<file path="src/rtl/moldudp64_pkg.sv">
// Shared types and constants for the MoldUDP64 payload path.
// Beat geometry, counter widths and sequencer states.
package moldudp64_pkg;

  localparam int MSG_LEN_W  = 16;
  localparam int BEAT_BYTES = 8;
  localparam int MSG_CNT_W  = 16;

  typedef enum logic {
    IDLE,
    RUN
  } beat_seq_fsm_e;

endpackage

</file>
<file path="src/rtl/moldudp64_beat_seq_len_to_mask.sv">
// Length to thermometer byte mask.
// Bit i is set when i < len; saturates to all ones at LEN_MAX.
module len_to_mask #(
  parameter int LEN_W   = 4,
  parameter int LEN_MAX = 8
) (
  input  logic [LEN_W-1:0]   len,
  output logic [LEN_MAX-1:0] mask
);

  // one bit per byte lane, set below the length
  always_comb begin
    mask = '0;
    for (int i = 0; i < LEN_MAX; i++) begin
      if (i < int'(len)) mask[i] = 1'b1;
    end
  end

endmodule

</file>
<file path="src/rtl/moldudp64_beat_seq.sv">
// MoldUDP64 beat sequencer: length command in, one
// 8-byte beat descriptor per cycle out, plus message count.
module moldudp64_beat_seq
  import moldudp64_pkg::*;
#(
  parameter int DATA_W = 64,
  parameter int KEEP_W = DATA_W / 8,
  parameter int LEN_W  = 16,
  parameter int BEAT_W = LEN_W - 3
) (
  input  logic                 clk,
  input  logic                 nreset,
  input  logic                 cmd_valid_i,
  output logic                 cmd_ready_o,
  input  logic [LEN_W-1:0]     cmd_len_i,
  input  logic                 flush_i,
  output logic                 beat_valid_o,
  input  logic                 beat_ready_i,
  output logic [KEEP_W-1:0]    beat_mask_o,
  output logic                 beat_last_o,
  output logic [BEAT_W-1:0]    beat_idx_o,
  output logic                 busy_o,
  output logic [MSG_CNT_W-1:0] msg_cnt_o
);

  localparam logic [LEN_W-1:0] STEP = LEN_W'(DATA_W / 8);
  localparam logic [LEN_W-1:0] BB   = LEN_W'(BEAT_BYTES);

  beat_seq_fsm_e        state, state_n;
  logic [LEN_W-1:0]     rem, rem_n;
  logic [BEAT_W-1:0]    idx_n;
  logic [MSG_CNT_W-1:0] cnt_n;
  logic [KEEP_W-1:0]    part_mask;
  logic                 rem_lt, rem_le;
  logic                 hs, done, acc, zlen;

  assign rem_lt = rem < BB;
  assign rem_le = rem <= BB;

  len_to_mask #(
    .LEN_W  (4),
    .LEN_MAX(KEEP_W)
  ) u_mask (
    .len (rem[3:0]),
    .mask(part_mask)
  );

  assign beat_valid_o = state == RUN;
  assign busy_o       = state == RUN;
  assign beat_last_o  = beat_valid_o & rem_le;

  // tail beat takes the thermometer, others are full
  always_comb begin
    beat_mask_o = '0;
    if (beat_valid_o) beat_mask_o = rem_lt ? part_mask : '1;
  end

  assign hs   = beat_valid_o & beat_ready_i;
  assign done = hs & beat_last_o;
  assign zlen = cmd_len_i == '0;

  assign cmd_ready_o = nreset & ~flush_i
                     & ((state == IDLE) | done);
  assign acc = cmd_valid_i & cmd_ready_o;

  // next state and datapath: flush, then accept, then beat
  always_comb begin
    state_n = state;
    rem_n   = rem;
    idx_n   = beat_idx_o;
    cnt_n   = msg_cnt_o
            + MSG_CNT_W'(done)
            + MSG_CNT_W'(acc & zlen);
    if (flush_i) begin
      state_n = IDLE;
      rem_n   = '0;
      idx_n   = '0;
    end else if (acc) begin
      idx_n = '0;
      if (zlen) begin
        state_n = IDLE;
        rem_n   = '0;
      end else begin
        state_n = RUN;
        rem_n   = cmd_len_i;
      end
    end else if (hs) begin
      if (beat_last_o) begin
        state_n = IDLE;
        rem_n   = '0;
        idx_n   = '0;
      end else begin
        rem_n = rem - STEP;
        idx_n = beat_idx_o + BEAT_W'(1);
      end
    end
  end

  // state register
  always_ff @(posedge clk) begin
    if (!nreset) state <= IDLE;
    else         state <= state_n;
  end

  // remaining bytes, beat index and message counter
  always_ff @(posedge clk) begin
    if (!nreset) begin
      rem        <= '0;
      beat_idx_o <= '0;
      msg_cnt_o  <= '0;
    end else begin
      rem        <= rem_n;
      beat_idx_o <= idx_n;
      msg_cnt_o  <= cnt_n;
    end
  end

  a_mask_thermo : assert property (@(posedge clk)
    $onehot({1'b0, beat_mask_o} + (KEEP_W+1)'(1)));

  a_last_valid : assert property (@(posedge clk)
    beat_last_o |-> beat_valid_o);

  a_stall_hold : assert property (@(posedge clk)
    disable iff (!nreset)
    (beat_valid_o && !beat_ready_i && !flush_i)
    |=> ($stable(beat_mask_o) && $stable(beat_last_o)
         && $stable(beat_idx_o)));

endmodule

</file>
<file path="config.mk">
export PLATFORM = ihp-sg13g2
export DESIGN_NAME = moldudp64_beat_seq
export DESIGN_NICKNAME = d
export VERILOG_FILES = /design/src/rtl/moldudp64_pkg.sv /design/src/rtl/moldudp64_beat_seq_len_to_mask.sv /design/src/rtl/moldudp64_beat_seq.sv
export SDC_FILE = /design/constraint.sdc
export NUM_CORES = 1
export LEC_CHECK = 0
export BUFFER_PORTS_ARGS = -buffer_cell sg13g2_buf_2
export CAP_MARGIN = 5
export CORE_UTILIZATION = 30
export CTS_CLUSTER_SIZE = 6
export DETAILED_ROUTE_END_ITERATION = 7
export PLACE_DENSITY = 0.5
export SLEW_MARGIN = 20
export SYNTH_ARGS = -nofsm -noshare
export SYNTH_HDL_FRONTEND = slang
export SYNTH_SLANG_ARGS = --single-unit
</file>
<file path="constraint.sdc">
create_clock -name clk -period 2.3 [get_ports clk]
set_input_delay 0 -clock clk [delete_from_list [all_inputs] [get_ports clk]]
set_output_delay 0 -clock clk [all_outputs]
set_load 0.03 [all_outputs]
</file>
==> results by group <==
Synthesis
  • FF+latch count, synth: 46
  • Unique cell type count in the Yosys netlist: 36
  • Cells after synthesis: 330
  • Mapped Area: 5060 um2
  • Synth Flop Type: dfrbpq_1
  • Syn_area_per_cell: 15.3 um2
  • Ys Warns: 1
  • Post-synthesis sequential area ratio: 0.446

Detailed routing
  • Via density: 5.58
  • Drt pass-1 iters: 4
  • Antenna viol nets, final: 0
  • Wire length on Metal2: 5.93 mm
  • Metal3 routed WL: 4.85 mm
  • Number of remaining DRC errors: 0
  • Metal4 wire length: 227 um
  • Routed Wire Length: 11.0 mm
  • Via count: 2571
  • Routed length per instance: 23.9 um
  • 1st-iter DRT viols: 129

Critical path
  • WS Path Type: reg2reg
  • CP peak stage delay: 0.49 ns
  • CP Depth: 7
  • CP Launch Type: flip-flop
  • Worst Path Arrival: 1.86 ns
  • Slowest cell on the critical path: a221oi_1
  • Worst r2r path cells: 7
  • Cell chain of the critical path: or2_1, o21ai_1, and4_1, a221oi_1, buf_1, nand2b_1, mux2_1
  • WP buf/inv: 1
  • Crit. End Element: flip-flop
  • CP max FO: 8
  • Critical path's top delay family: compound AO/OA/AOI/OAI gates
  • CP required: 2.42 ns

STA
  • Achievable clock frequency: 0.572 GHz
  • Max-fanout violation count: 0
  • Max-slew headroom: 0.766
  • RSZ-0062 raised after global routing: false
  • Final Setup Violations: 0
  • Worst slew pin tran: 0.587 ns
  • Setup_tns: 0 ns
  • Crit share post-route: 0.760
  • Clock Skew: 0.00883 ns
  • Fin. Hold Viols: 0
  • Final Max Tran Viols: 0
  • Min cycle time layout: 1.75 ns

Layout
  • NumNets Final: 482
  • FF+latch area: 2250 um2
  • N_diodes: 0
  • Area growth, synth to finish: 22.7%
  • Area occupied by multi-input gates: 2480 um2
  • Core Util, Final: 0.385
  • Fillers: 1061
  • Share of post-route cells with drive strength above 1: 0.171

Power
  • P_int: 1300 uW
  • Sw power: 294 uW
  • Clock power frac: 0.211
  • Flop pwr share: 0.691
  • Pwr dens: 257 nW/um2
  • Logic pwr share: 0.098
  • Sw frac: 0.185
  • Leakage: 0.637 uW
  • Worst VDD drop: 0.00200 V

Clock network
  • H-Tree Depth: 3
  • CTS tree: done
  • Clock Tree Root: buf_4
  • CTS Hold Bufs: 14
  • Post-CTS Setup Bufs: 0
  • Later-pin clock latency in the skew report: 0.23 ns
  • CTS resizes: 0
  • Number of buffers created by CTS: 9
  • CTS max path bufs: 2
  • Clock-pin slew on the worst setup and hold paths: 0.05 ns
  • Sink Count: 46

Status
  • Run status: completed

GRT
  • Overflow after GRT: 0
  • GRT Resource Usage Total: 0.0569
  • Number of global-route vias before repair: 2710
  • Initial antenna violation count: 0
  • First-pass GRT wire length: 17.4 mm
  • Largest net degree at the start of global routing: 9

Floorplan
  • Core Region: 16100 um2
  • I/O pins: 62
  • Die Ht: 165 um
  • Starting density of the core: 0.314
  • FP Rows: 33
  • DIE WIDTH: 165 um
  • Die ar.: 27200 um2
  • Tapcell Cnt: 0

Place
  • Gpl congestion: 0.480
  • Post-detail-place hpwl: 8.56 mm
  • Port-buffer cells: 61

Flow run
  • Max-Cap Viols: 0

Min path
  • Worst Hold Path Cells: 3
  • Min-Delay Path Class: in2reg
[power groups by stage]
stage	sequential (uW)	clock, uW	combinational, uW
2_1_floorplan	1110	0	93.2
3_3_place_gp	1120	0	140
3_5_place_dp	1120	0	140
4_1_cts	1100	353	155
5_1_grt	1100	384	174
6_report	1100	336	156
[cells by family after synthesis]
| family | after synthesis | synth area share |
|---|---|---|
| simple gates | 165 | 0.296 |
| compound gates | 63 | 0.122 |
| flops | 46 | 0.446 |
| buf+inv | 33 | 0.0621 |
| mux | 14 | 0.0502 |
| xor+xnor | 8 | 0.0230 |
| other cells | 1 | 0.00144 |
[stage by stage]
step	instance area, um2	setup WS, ns	std cells	total power (uW)	hold WS [ns]
floorplan	5380	0.876	375	1210	0.0956
global placement	5840	0.605	436	1260	0.181
detailed placement	5840	0.533	436	1260	0.184
CTS	6210	0.532	461	1610	0.00601
global route	6210	0.373	461	1660	0.00310
finish	6210	0.551	461	1590	0.0207
[worst min-delay path, cell delays in order]
cell,delay (ns)
buf_2,0.09
o21ai_1,0.06
a21oi_1,0.06
[routing by layer]
metal | part of all wire | track usage | vias up
Metal4 | 0.021 | 0 | 0
Metal2 | 0.54 | 0.143 | 1125
Metal3 | 0.44 | 0.0896 | 43
Metal5 | 0 | 0 | -
Metal1 | - | - | 1403
[state kept, by name, summed over array words and instances, names as in the netlist]
name and count:
msg_cnt_o 16, beat_valid_o 1, rem 16, beat_idx_o 13
[cells in the mapped netlist, drive strengths merged (10+ instances only)]
cell     n  area share
mux2    14       0.050
nor4    10       0.028
o21ai   21       0.038
nand2   25       0.036
nor2    49       0.070
a21oi   25       0.046
a22oi   14       0.030
buf     16       0.042
nor3    20       0.040
dfrbpq  46        0.45
and2    18       0.032
inv     16       0.018
[final timing paths]
path / from / endpoint / slack (ns)
worst max register to register: rem[1]$_SDFFE_PP0P_ / msg_cnt_o[2]$_SDFF_PN0_ / 0.55
worst min-delay path: cmd_valid_i / beat_valid_o$_SDFFE_PP0P_ / 0.02
worst min register to register: rem[14]$_SDFFE_PP0P_ / rem[14]$_SDFFE_PP0P_ / 0.31
worst max-delay path: rem[1]$_SDFFE_PP0P_ / msg_cnt_o[2]$_SDFF_PN0_ / 0.55
[layout make-up]
cell class,instances,area share
Tie cell,46,0.0538
Clock inverter,2,0.00175
Inverter,16,0.0143
Multi-Input combinational cell,250,0.400
Sequential cell,46,0.363
Timing Repair Buffer,92,0.146
Clock buffer,9,0.0211
[cell usage in the layout, fill, tap and decap left out, drive strengths merged, types with 4 or more instances in the layout]
master and n:
nor3 20, mux2 14, o21ai 21, dfrbpq 46
nor2 49, tiehi 46, xnor2 4, nand4 7
a22oi 14, and3 5, dlygate4sd3 14, buf 87
xor2 4, nor4 10, nand2 25, nand2b 6
nand3 9, inv 18, nor2b 8, and2 18
a21oi 25
Power figures use the tool's default switching activity.
